<file path="src/rtl/pong_score.sv">
// pong_score: Pong scoreboard stage.
//
// Counts points from the wall-collision levels (one point per rising edge),
// keeps a two-digit BCD score per player, flags the end of the match when a
// score reaches WIN_SCORE, and renders both scores as seven-segment digits
// into a registered pixel-draw bit.
//
// Ports:
//   clk_pix    in   pixel clock, the only clock
//   rst        in   synchronous active-high reset
//   clear      in   start a new match (zero scores, drop game_over)
//   pt_p1      in   level, rises when player 1 scores
//   pt_p2      in   level, rises when player 2 scores
//   sx, sy     in   current screen coordinate (CORDW bits each)
//   score_p1   out  player-1 score, BCD {tens, units}
//   score_p2   out  player-2 score, BCD {tens, units}
//   game_over  out  high once either score has reached WIN_SCORE
//   winner     out  0 = player 1, 1 = player 2; meaningful while game_over
//   score_draw out  current pixel (one cycle ago) lies on a lit segment
module pong_score #(
    parameter int CORDW     = 10,
    parameter int WIN_SCORE = 11,
    parameter int DIG_W     = 20,
    parameter int DIG_H     = 36,
    parameter int SEG_T     = 4,
    parameter int DIG_GAP   = 8,
    parameter int P1_X      = 232,
    parameter int P2_X      = 360,
    parameter int DIG_Y     = 16
) (
    input  logic             clk_pix,
    input  logic             rst,
    input  logic             clear,
    input  logic             pt_p1,
    input  logic             pt_p2,
    input  logic [CORDW-1:0] sx,
    input  logic [CORDW-1:0] sy,
    output logic [7:0]       score_p1,
    output logic [7:0]       score_p2,
    output logic             game_over,
    output logic             winner,
    output logic             score_draw
);

    // One extra bit so box-edge sums and differences never wrap into range.
    localparam int CW = CORDW + 1;

    localparam logic [6:0]    WIN_L   = 7'(WIN_SCORE);
    localparam logic [CW-1:0] Y0_L    = CW'(DIG_Y);
    localparam logic [CW-1:0] W_L     = CW'(DIG_W);
    localparam logic [CW-1:0] H_L     = CW'(DIG_H);
    localparam logic [CW-1:0] T_L     = CW'(SEG_T);
    localparam logic [CW-1:0] W_MIN_T = CW'(DIG_W - SEG_T);
    localparam logic [CW-1:0] H_MIN_T = CW'(DIG_H - SEG_T);
    localparam logic [CW-1:0] MID_LO  = CW'(DIG_H / 2 - SEG_T / 2);
    localparam logic [CW-1:0] MID_HI  = CW'(DIG_H / 2 + SEG_T / 2);

    // ------------------------------------------------------------------
    // Score keeping
    // ------------------------------------------------------------------
    logic       prev_p1_reg, prev_p2_reg;
    logic [7:0] score_p1_reg, score_p2_reg;
    logic [7:0] score_p1_next, score_p2_next;
    logic       game_over_reg, winner_reg;
    logic       edge_p1, edge_p2;
    logic       p1_at_win, p2_at_win;
    logic       point_ok;

    function automatic logic [7:0] bcd_inc(input logic [7:0] v);
        if (v[3:0] == 4'd9) begin
            return {v[7:4] + 4'd1, 4'd0};
        end else begin
            return {v[7:4], v[3:0] + 4'd1};
        end
    endfunction

    function automatic logic [6:0] bcd_val(input logic [7:0] v);
        return 7'(v[7:4]) * 7'd10 + 7'(v[3:0]);
    endfunction

    assign edge_p1   = pt_p1 & ~prev_p1_reg;
    assign edge_p2   = pt_p2 & ~prev_p2_reg;
    assign p1_at_win = (bcd_val(score_p1_reg) == WIN_L);
    assign p2_at_win = (bcd_val(score_p2_reg) == WIN_L);

    // game_over is registered one cycle after the winning increment; points
    // are already refused in that gap so a score can never pass WIN_SCORE.
    assign point_ok = ~game_over_reg & ~p1_at_win & ~p2_at_win;

    always_comb begin
        score_p1_next = score_p1_reg;
        score_p2_next = score_p2_reg;
        if (point_ok) begin
            // Simultaneous edges are a draw: neither side scores.
            if (edge_p1 && !edge_p2) begin
                score_p1_next = bcd_inc(score_p1_reg);
            end else if (edge_p2 && !edge_p1) begin
                score_p2_next = bcd_inc(score_p2_reg);
            end
        end
    end

    always_ff @(posedge clk_pix) begin
        if (rst) begin
            // History resets high: a level already up at reset never scores.
            prev_p1_reg   <= 1'b1;
            prev_p2_reg   <= 1'b1;
            score_p1_reg  <= 8'h00;
            score_p2_reg  <= 8'h00;
            game_over_reg <= 1'b0;
            winner_reg    <= 1'b0;
        end else if (clear) begin
            // Track the current levels so clearing never leaves a false edge.
            prev_p1_reg   <= pt_p1;
            prev_p2_reg   <= pt_p2;
            score_p1_reg  <= 8'h00;
            score_p2_reg  <= 8'h00;
            game_over_reg <= 1'b0;
            winner_reg    <= 1'b0;
        end else begin
            prev_p1_reg  <= pt_p1;
            prev_p2_reg  <= pt_p2;
            score_p1_reg <= score_p1_next;
            score_p2_reg <= score_p2_next;
            if (!game_over_reg && (p1_at_win || p2_at_win)) begin
                game_over_reg <= 1'b1;
                winner_reg    <= p2_at_win;
            end
        end
    end

    // ------------------------------------------------------------------
    // Seven-segment rendering
    // ------------------------------------------------------------------
    // Segment bit order {a,b,c,d,e,f,g} = bits [6:0].
    function automatic logic [6:0] seg_decode(input logic [3:0] d);
        logic [6:0] s;
        case (d)
            4'd0:    s = 7'b1111110;
            4'd1:    s = 7'b0110000;
            4'd2:    s = 7'b1101101;
            4'd3:    s = 7'b1111001;
            4'd4:    s = 7'b0110011;
            4'd5:    s = 7'b1011011;
            4'd6:    s = 7'b1011111;
            4'd7:    s = 7'b1110000;
            4'd8:    s = 7'b1111111;
            4'd9:    s = 7'b1111011;
            default: s = 7'b0000000;
        endcase
        return s;
    endfunction

    logic [CW-1:0] sx_ext, sy_ext;
    logic [3:0]    digit_val [4];
    logic [3:0]    digit_blank;
    logic [3:0]    digit_hit;
    logic          score_draw_reg;

    assign sx_ext = {1'b0, sx};
    assign sy_ext = {1'b0, sy};

    // Digit order: p1 tens, p1 units, p2 tens, p2 units.
    assign digit_val[0] = score_p1_reg[7:4];
    assign digit_val[1] = score_p1_reg[3:0];
    assign digit_val[2] = score_p2_reg[7:4];
    assign digit_val[3] = score_p2_reg[3:0];

    // Leading-zero suppression on the tens digits only.
    assign digit_blank[0] = (score_p1_reg[7:4] == 4'd0);
    assign digit_blank[1] = 1'b0;
    assign digit_blank[2] = (score_p2_reg[7:4] == 4'd0);
    assign digit_blank[3] = 1'b0;

    generate
        for (genvar gi = 0; gi < 4; gi++) begin : g_digit
            localparam int BOX_X = ((gi < 2) ? P1_X : P2_X)
                                 + (((gi % 2) == 1) ? (DIG_W + DIG_GAP) : 0);
            localparam logic [CW-1:0] X0_L = CW'(BOX_X);

            logic [CW-1:0] rel_x, rel_y;
            logic          in_box;
            logic [6:0]    seg_area;
            logic [6:0]    seg_lit;

            assign rel_x  = sx_ext - X0_L;
            assign rel_y  = sy_ext - Y0_L;
            assign in_box = (sx_ext >= X0_L) && (rel_x < W_L)
                         && (sy_ext >= Y0_L) && (rel_y < H_L);

            // Horizontal segments span the full box width, so in_box already
            // bounds their x range.
            assign seg_area[6] = (rel_y < T_L);                         // a
            assign seg_area[5] = (rel_x >= W_MIN_T) && (rel_y < MID_HI); // b
            assign seg_area[4] = (rel_x >= W_MIN_T) && (rel_y >= MID_LO);// c
            assign seg_area[3] = (rel_y >= H_MIN_T);                    // d
            assign seg_area[2] = (rel_x < T_L) && (rel_y >= MID_LO);    // e
            assign seg_area[1] = (rel_x < T_L) && (rel_y < MID_HI);     // f
            assign seg_area[0] = (rel_y >= MID_LO) && (rel_y < MID_HI); // g

            assign seg_lit = digit_blank[gi] ? 7'b0000000 : seg_decode(digit_val[gi]);

            assign digit_hit[gi] = in_box && ((seg_area & seg_lit) != 7'b0000000);
        end
    endgenerate

    always_ff @(posedge clk_pix) begin
        if (rst) begin
            score_draw_reg <= 1'b0;
        end else begin
            score_draw_reg <= |digit_hit;
        end
    end

    assign score_p1   = score_p1_reg;
    assign score_p2   = score_p2_reg;
    assign game_over  = game_over_reg;
    assign winner     = winner_reg;
    assign score_draw = score_draw_reg;

endmodule

</file>
<file path="config.mk">
export PLATFORM = ihp-sg13g2
export DESIGN_NAME = pong_score
export DESIGN_NICKNAME = d
export VERILOG_FILES = /design/src/rtl/pong_score.sv
export SDC_FILE = /design/constraint.sdc
export NUM_CORES = 1
export LEC_CHECK = 0
export BUFFER_PORTS_ARGS = -buffer_cell sg13g2_buf_2
export CAP_MARGIN = 5
export CORE_MARGIN = 20
export CORE_UTILIZATION = 55
export CTS_CLUSTER_DIAMETER = 30
export DETAILED_ROUTE_END_ITERATION = 8
export PLACE_DENSITY_LB_ADDON = 0.2
export SLEW_MARGIN = 25
export SYNTH_ARGS = -nofsm -noshare
export SYNTH_HDL_FRONTEND = slang
export SYNTH_SLANG_ARGS = --single-unit
</file>
<file path="constraint.sdc">
create_clock -name clk_pix -period 4.4 [get_ports clk_pix]
set_input_delay 0.88 -clock clk_pix [delete_from_list [all_inputs] [get_ports clk_pix]]
set_output_delay 0.88 -clock clk_pix [all_outputs]
set_load 0.03 [all_outputs]
</file>
==> reports/qor.csv, run 1 <==
stage,metric,value,unit
clock_tree,ctsResizeCount,0,
finish,area_growth,8.66,%
synthesis,synth-seq-area-share,0.348,
global_routing,grt.total_usage,0.0786,
sta,maxSlewHeadroom,0.849,
detailed_routing,avgViaCountPerCell,6.30,
global_routing,antenna_found_initial,0,
global_routing,overflow,0,
sta,finalSetupViolCount,0,
placed_design,dp_hpwl,10400,um
job,maxCapViolCount,0,
floorplanning,core-area,11800,um^2
setup_path,crit_required,4.50,ns
outcome,outcome,"finished, final reports clean",
global_routing,use_metal3,0.129,
global_routing,grt_util_metal4,0.00157,
detailed_routing,drtAntennaViolNets,0,
global_routing,grt.busiest_layer,Metal2,
setup_path,arrival,2.31,ns
floorplanning,rows,28,
clock_tree,htreeDepth,3,
setup_path,cp-start-kind,primary input,
sta,fmax,453,MHz
detailed_routing,firstDrtPassIters,5,
power_and_ir_drop,clkPwrFrac,0.232,
sta,drv_slew,0,
clock_tree,tritoncts,built,
finish,mostFrequentLayoutCells,"nor2_1, o21ai_1, dfrbpq_1, tiehi, buf_1",
finish,layout_commonest_cell,nor2_1,
clock_tree,cts_hold_buffers,0,
floorplanning,start_util,0.585,
clock_tree,post-cts-setup-buffers,0,
floorplanning,ios,44,
detailed_routing,num_vias,3756,
sta,drv_fanout,0,
detailed_routing,wire_per_inst,22.4,um
synthesis,synth.distinct_cells,39,
power_and_ir_drop,p_sw_frac,0.169,
finish,nets,616,
sta,layout_min_cycle_time,2.21,ns
sta,finalCritPeriodShare,0.502,
placed_design,gp_congestion,0.520,
finish,final_area,7490,um^2
power_and_ir_drop,internal_power,0.668,mW
clock_tree,numCtsBuffers,9,
detailed_routing,drt-metal2-wl,6570,um
finish,layout-drive-gt1-share,0.109,
min_path,hp-class,flip-flop to flip-flop,
placed_design,dpl_cell_area,7320,um^2
placed_design,portBuffers,39,
power_and_ir_drop,p_sw,0.136,mW
detailed_routing,wl,13400,um
clock_tree,clk_latency,0.24,ns
synthesis,ys_ff_latch,49,
power_and_ir_drop,leakagePower,295,nW
floorplanning,die_w,152,um
power_and_ir_drop,combPwrFrac,0.057,
sta,tns,0,ns
detailed_routing,drcViolationCount,0,
detailed_routing,dr.first_iter.drc_count,356,
synthesis,yosys_warnings,1,
finish,seq_area,2400,um^2
detailed_routing,wl_metal3,6090,um
synthesis,synth_area,6890,um^2
global_routing,grt_pass1_vias,3623,
clock_tree,clkSlewWorstSetupHoldPaths,0.05,ns
clock_tree,clkSinkCount,49,
finish,fillCellCount,643,
synthesis,syn_inst,496,
power_and_ir_drop,seq_power_share,0.711,
power_and_ir_drop,power,0.804,mW
setup_path,path_max_fanout,8,
sta,rsz0062_at_grt,no,
setup_path,criticalPathCategory,primary input to flip-flop,
sta,clock_skew,0.0118,ns
detailed_routing,metal4_wirelength,688,um
floorplanning,die-area,23100,um^2
floorplanning,nWellTaps,0,
power_and_ir_drop,p_per_area,107,nW/um^2
global_routing,grt_max_degree,9,
global_routing,grt_pass1_wl,21700,um
clock_tree,cts_root_buf,buf_4,
setup_path,endpoint_kind,flip-flop,
sta,tightest_slew,0.380,ns
finish,multiInputGateArea,3780,um^2
sta,final_hold_viol_count,0,
clock_tree,cts_buffer_depth,2,
global_routing,use_metal2,0.192,
finish,diodes,0,
power_and_ir_drop,ir_drop,1.39,mV
synthesis,avgSynthCellArea,13.9,um^2
floorplanning,die_y,152,um
-- worst paths after layout --
kind	start	endpoint	slack (ns)	cells after the start
setup reg to reg	score_p2[6]$_SDFFE_PP0P_	g_digit[1].seg_lit[5]$_DFF_P_	2.41	11
hold / removal	winner$_SDFFE_PP0P_	winner$_SDFFE_PP0P_	0.31	2
setup / recovery	pt_p1	flip-flop	2.19	10
hold reg to reg	winner$_SDFFE_PP0P_	winner$_SDFFE_PP0P_	0.31	2
-- layer usage --
| metal | part of all wire | vias up |
|---|---|---|
| Metal5 | 0.0016 | - |
| Metal4 | 0.051 | 2 |
| Metal3 | 0.46 | 161 |
| Metal2 | 0.49 | 1654 |
| Metal1 | - | 1939 |
-- cells by family after synthesis --
logic type / synth area share
simple gates: 0.322
compound gates: 0.190
buf+inv: 0.102
flops: 0.348
xor+xnor: 0.0232
mux: 0.0132
other cells: 0.00105
-- power groups by stage --
stage | Clock (mW) | Combinational [mW] | Sequential, mW
after CTS | 0.194 | 0.0447 | 0.571
after global placement | 0 | 0.0434 | 0.580
after global routing | 0.213 | 0.0504 | 0.570
final | 0.187 | 0.0456 | 0.572
after detailed placement | 0 | 0.0445 | 0.580
after floorplan | 0 | 0.0282 | 0.580
-- final cells by class --
type / instances / area share
clock buffers: 9 / 0.0175
clock inverters: 7 / 0.00509
inverters: 18 / 0.0141
multi-input cells: 380 / 0.504
flip-flops and latches: 49 / 0.321
tie cells: 49 / 0.0475
repair buffers: 84 / 0.0909
-- synth_stat cells --
master	n	area [um^2]
nand4_1	10	109
inv_2	4	29.0
nor4_2	4	87.1
or4_1	3	43.5
a221oi_1	21	305
and3_1	5	63.5
buf_8	10	236
nand2b_1	16	145
xor2_1	1	14.5
and4_1	1	14.5
buf_16	1	45.4
or2_1	13	118
nand2_2	1	10.9
nor3_2	2	32.7
xnor2_1	10	145
buf_1	24	174
and2_1	14	127
a21o_1	9	114
a21oi_1	30	272
nor3_1	19	172
nor2b_2	1	12.7
nor2b_1	11	99.8
dfrbpq_1	49	2400
o21ai_1	51	463
nor4_1	14	152
mux2_1	5	90.7
a22oi_1	13	141
tiehi	1	7.26
a21oi_2	1	14.5
nand3_1	26	236
buf_2	8	72.6
or3_1	4	50.8
nand3b_1	6	76.2
nor2_1	52	377
nand2_1	33	240
inv_1	14	76.2
nand2b_2	1	14.5
nor2_2	3	32.7
buf_4	5	72.6
-- stage by stage --
stage,hold slack (ns),utilization,std cells,setup slack (ns)
after global routing,0.352,0.635,596,2.08
after CTS,0.324,0.635,596,2.23
after global placement,0.304,0.621,580,2.01
final,0.314,0.635,596,2.19
after floorplan,0.375,-,544,2.48
after detailed placement,0.309,0.621,580,1.97
-- critical path: stages --
cell and delay [ns]:
buf_2 0.06, nor2b_1 0.15, nand4_1 0.15, a221oi_1 0.22
and2_1 0.19, buf_1 0.18, buf_1 0.19, a21oi_2 0.08
o21ai_1 0.09, nand4_1 0.12
No activity file was read; power rests on OpenSTA's default activity.
==> run 2, diff against run 1 <==
==> constraint.sdc (replaced) <==
create_clock -name clk_pix -period 1.95 [get_ports clk_pix]
set_input_delay 0.39 -clock clk_pix [delete_from_list [all_inputs] [get_ports clk_pix]]
set_output_delay 0.39 -clock clk_pix [all_outputs]
set_load 0.03 [all_outputs]
==> run 2 against run 1 <==
Die area stayed put. Global-route usage is 0.15 points higher. Non-clock buffer count is 7 higher. Combinational power is 130% higher. Largest cell class unchanged. Highest routed layer unchanged.
==> reports/qor.csv, run 2 (same netlist as run 1, synthesis figures left out) <==
stage,metric,value,unit
outcome,outcome,"finished, final reports clean",
placed_design,dp_hpwl,10800,um
floorplanning,start_util,0.585,
setup_path,critPathBufInv,1,
detailed_routing,drcViolationCount,0,
clock_tree,cts_root_buf,buf_4,
placed_design,portBuffers,39,
sta,final_hold_viol_count,0,
finish,diodes,0,
finish,multiInputGateArea,3780,um^2
sta,layout_min_cycle_time,1.73,ns
setup_path,crit_required,2.06,ns
sta,drv_slew,0,
floorplanning,ios,44,
clock_tree,htreeDepth,3,
setup_path,endpoint_kind,flip-flop,
clock_tree,clkSinkCount,49,
sta,tns,0,ns
global_routing,grt_pass1_wl,22200,um
clock_tree,cts_buffer_depth,2,
setup_path,path_cells,"or2_1, o21ai_1, a221oi_1, buf_1, and3_1, mux2_1, mux2_1, o21ai_1",
sta,timing.hold.ws,0.323,ns
global_routing,grt_pass1_vias,3697,
sta,drv_fanout,0,
finish,postLayoutCoreUtil,0.641,
floorplanning,nWellTaps,0,
finish,fillCellCount,640,
floorplanning,die_w,152,um
sta,clock_skew,0.00623,ns
sta,finalCritPeriodShare,0.889,
clock_tree,tritoncts,built,
setup_path,rrSetupSlack,0.22,ns
finish,seq_area,2400,um^2
finish,area_growth,9.64,%
global_routing,antenna_found_initial,0,
setup_path,cp_slowest_cell,and3_1,
floorplanning,core-area,11800,um^2
clock_tree,clk_latency,0.23,ns
clock_tree,numCtsBuffers,9,
detailed_routing,dr.first_iter.drc_count,350,
detailed_routing,firstDrtPassIters,4,
floorplanning,die_y,152,um
finish,layout_commonest_cell,nor2_1,
detailed_routing,wl,13700,um
setup_path,cp_top_family,simple AND/OR/NAND/NOR gates,
power_and_ir_drop,p_per_area,240,nW/um^2
setup_path,path_max_fanout,8,
detailed_routing,avgViaCountPerCell,6.33,
finish,layout-drive-gt1-share,0.113,
sta,fmax,577,MHz
finish,nets,623,
finish,mostFrequentLayoutCells,"nor2_1, o21ai_1, dfrbpq_1, tiehi, buf_1",
floorplanning,die-area,23100,um^2
clock_tree,ctsResizeCount,0,
setup_path,arrival,1.84,ns
power_and_ir_drop,leakagePower,293,nW
global_routing,grt.total_usage,0.0802,
sta,finalSetupViolCount,0,
setup_path,cp-start-kind,flip-flop,
job,maxCapViolCount,0,
sta,maxSlewHeadroom,0.818,
detailed_routing,num_vias,3820,
detailed_routing,wire_per_inst,22.7,um
setup_path,criticalPathCategory,flip-flop to flip-flop,
clock_tree,clkSlewWorstSetupHoldPaths,0.05,ns
min_path,hp-class,flip-flop to flip-flop,
placed_design,gp_congestion,0.518,
floorplanning,rows,28,
detailed_routing,drtAntennaViolNets,0,
setup_path,slowest_delay,0.28,ns
sta,tightest_slew,0.458,ns
power_and_ir_drop,ir_drop,2.64,mV
global_routing,grt_max_degree,9,
sta,rsz0062_at_grt,no,
global_routing,overflow,0,
==> run 2: area by class of cell <==
| type | count | share of cell area |
|---|---|---|
| Sequential cell | 49 | 0.318 |
| Multi-Input combinational cell | 380 | 0.500 |
| Clock buffer | 9 | 0.0173 |
| Tie cell | 49 | 0.0471 |
| Timing Repair Buffer | 91 | 0.0990 |
| Clock inverter | 7 | 0.00504 |
| Inverter | 18 | 0.0139 |
==> run 2: power breakdown <==
| part | internal [mW] | switching [mW] | total (mW) |
|---|---|---|---|
| registers | 1.29 | 0.00173 | 1.29 |
| logic | 0.0379 | 0.0671 | 0.105 |
| clock network | 0.181 | 0.233 | 0.415 |
==> run 2: worst paths after layout <==
kind | startpoint | end | cells after the start
worst max-delay path | score_p1[6]$_SDFFE_PP0P_ | flip-flop | 8
worst min-delay path | winner$_SDFFE_PP0P_ | winner$_SDFFE_PP0P_ | 2
worst max register to register | score_p1[6]$_SDFFE_PP0P_ | flip-flop | 8
worst min register to register | winner$_SDFFE_PP0P_ | winner$_SDFFE_PP0P_ | 2
==> run 2: timing repair <==
item	CTS	global route
hold buffers	0	0
setup endpoints to repair	0	12
setup buffers	0	2
==> run 2: metrics by stage <==
step / instances / worst slack [ns] / area (um^2) / power (mW)
floorplan: 544 / 0.330 / 7240 / 1.37
global placement: 585 / 0.133 / 7360 / 1.41
detailed placement: 585 / 0.0557 / 7360 / 1.41
CTS: 601 / 0.0352 / 7530 / 1.82
global route: 603 / 0.0835 / 7550 / 1.87
finish: 603 / 0.217 / 7550 / 1.81
==> run 2: worst min-delay path: stages, from the launching register on <==
cell and delay, ns:
dfrbpq_1 0.19, o21ai_1 0.04, a21oi_1 0.06
==> run 2: routing by layer <==
| layer | vias to the layer above | wire (um) | GRT usage | part of all wire |
|---|---|---|---|---|
| Metal2 | 1729 | 6980 | 0.205 | 0.51 |
| Metal4 | 2 | 599 | 0 | 0.044 |
| Metal3 | 137 | 6050 | 0.125 | 0.44 |
| Metal5 | - | 25 | 0 | 0.0018 |
| Metal1 | 1952 | - | - | - |
==> run 3, diff against run 2 <==
==> constraint.sdc (replaced) <==
create_clock -name clk_pix -period 1.9 [get_ports clk_pix]
set_input_delay 0.38 -clock clk_pix [delete_from_list [all_inputs] [get_ports clk_pix]]
set_output_delay 0.38 -clock clk_pix [all_outputs]
set_load 0.03 [all_outputs]
==> run 3 against run 2 <==
Core utilization fell by 0.062 points. Critical path type unchanged. Die area did not move. First-iteration DRC count rose by 0.57%.
==> reports/qor.csv, run 3 (same netlist as run 1, synthesis figures left out) <==
stage,metric,value,unit
setup_path,criticalPathCategory,flip-flop to flip-flop,
min_path,hold_end,winner$_SDFFE_PP0P_,
clock_tree,clkSinkCount,49,
setup_path,critPathBufInv,2,
floorplanning,ios,44,
detailed_routing,metal4_wirelength,486,um
setup_path,slowest_delay,0.24,ns
detailed_routing,avgViaCountPerCell,6.25,
detailed_routing,num_vias,3768,
sta,clock_skew,0.00381,ns
setup_path,path_max_fanout,8,
setup_path,path_cells,"or2_1, o21ai_1, a221oi_1, buf_1, and3_1, buf_1, nor4_1, a221oi_1, nand3_1",
min_path,hp-class,flip-flop to flip-flop,
finish,final_area,7550,um^2
job,maxCapViolCount,0,
floorplanning,die_w,152,um
placed_design,dpl_cell_area,7360,um^2
placed_design,gp_congestion,0.517,
setup_path,rrSetupSlack,0.19,ns
setup_path,endpoint_kind,flip-flop,
finish,diodes,0,
clock_tree,tritoncts,built,
setup_path,r2r-start,score_p1[7]$_SDFFE_PP0P_,
clock_tree,htreeDepth,3,
finish,area_growth,9.53,%
sta,drv_slew,0,
setup_path,arrival,1.80,ns
setup_path,cp_top_family,simple AND/OR/NAND/NOR gates,
floorplanning,die_y,152,um
sta,maxSlewHeadroom,0.823,
detailed_routing,wl,13400,um
sta,layout_min_cycle_time,1.71,ns
min_path,min_from,winner$_SDFFE_PP0P_,
floorplanning,start_util,0.585,
finish,mostFrequentLayoutCells,"nor2_1, o21ai_1, buf_1",
detailed_routing,firstDrtPassIters,4,
finish,nets,623,
min_path,hold_path_depth,2,
power_and_ir_drop,p_per_area,247,nW/um^2
floorplanning,nWellTaps,0,
detailed_routing,dr.first_iter.drc_count,352,
clock_tree,clk_latency,0.23,ns
sta,fmax,586,MHz
floorplanning,core-area,11800,um^2
detailed_routing,drcViolationCount,0,
sta,final_hold_viol_count,0,
floorplanning,die-area,23100,um^2
power_and_ir_drop,leakagePower,291,nW
sta,finalSetupViolCount,0,
global_routing,grt_pass1_wl,22000,um
sta,tns,0,ns
global_routing,grt_max_degree,9,
sta,tightest_slew,0.444,ns
floorplanning,rows,28,
clock_tree,ctsResizeCount,0,
sta,drv_fanout,0,
placed_design,dp_hpwl,10700,um
finish,layout-drive-gt1-share,0.111,
setup_path,r2r_cells,9,
finish,layout_commonest_cell,nor2_1,
global_routing,grt_pass1_vias,3684,
clock_tree,cts_root_buf,buf_4,
clock_tree,cts_buffer_depth,2,
sta,rsz0062_at_grt,no,
outcome,outcome,"finished, final reports clean",
detailed_routing,wl_metal3,5960,um
detailed_routing,wire_per_inst,22.3,um
detailed_routing,drt-metal2-wl,6980,um
global_routing,grt.total_usage,0.0789,
setup_path,crit_required,2.00,ns
sta,finalCritPeriodShare,0.898,
detailed_routing,drtAntennaViolNets,0,
setup_path,cp-start-kind,flip-flop,
setup_path,cp_slowest_cell,dfrbpq_1,
clock_tree,numCtsBuffers,9,
clock_tree,clkSlewWorstSetupHoldPaths,0.05,ns
global_routing,overflow,0,
global_routing,antenna_found_initial,0,
clock_tree,cts_hold_buffers,0,
placed_design,portBuffers,39,
power_and_ir_drop,ir_drop,3.52,mV
==> run 3: repair_timing <==
item | in CTS | in global routing
setup buffers | 0 | 2
endpoints found under the hold margin | 0 | 0
endpoints found under the setup margin | 0 | 11
==> run 3: layout make-up <==
class | count | area [um^2]
tie | 49 | 356
fill | 647 | 4240
timing repair buffer | 91 | 740
clock buffer | 9 | 131
sequential | 49 | 2400
inverter | 18 | 105
multi-input combinational | 380 | 3780
clock inverter | 7 | 38.1
==> run 3: worst reg2reg max path, delay by kind of cell, from the launching register on <==
kind            cells  stage delay, ns
simple gates        4            0.54
compound gates      3            0.43
buf+inv             2            0.36
flops               1            0.24
==> run 3: metrics by stage <==
| stage | utilization | cells | power, mW | setup slack [ns] | hold slack, ns |
|---|---|---|---|---|---|
| after floorplan | - | 544 | 1.41 | 0.280 | 0.375 |
| after global placement | 0.624 | 585 | 1.44 | 0.116 | 0.295 |
| after detailed placement | 0.624 | 585 | 1.45 | 0.0722 | 0.314 |
| after CTS | 0.638 | 601 | 1.88 | 0.0734 | 0.310 |
| after global routing | 0.640 | 603 | 1.92 | 0.0498 | 0.302 |
| final | 0.640 | 603 | 1.86 | 0.194 | 0.322 |
==> run 3: per-layer routing <==
layer	GRT usage	share of wire
Metal2	0.200	0.52
Metal5	0	0
Metal3	0.125	0.44
Metal4	0	0.036
==> run 3: worst max-delay path by stage <==
stage                                   from         to  slack [ns]  cells past startpoint
global route        score_p1[3]$_SDFFE_PP0P_  flip-flop        0.05                      8
global placement                       pt_p1  flip-flop        0.12                      9
CTS                 score_p1[7]$_SDFFE_PP0P_  flip-flop        0.07                      8
finish              score_p1[7]$_SDFFE_PP0P_  flip-flop        0.19                      9
detailed placement                     pt_p1  flip-flop        0.07                      9
floorplan           score_p1[6]$_SDFFE_PP0P_  flip-flop        0.28                     11
==> run 3: where the power goes <==
group          internal [mW]  total [mW]  switching (mW)
clock                  0.186       0.433           0.246
sequential              1.32        1.32         0.00166
combinational         0.0383       0.106          0.0681
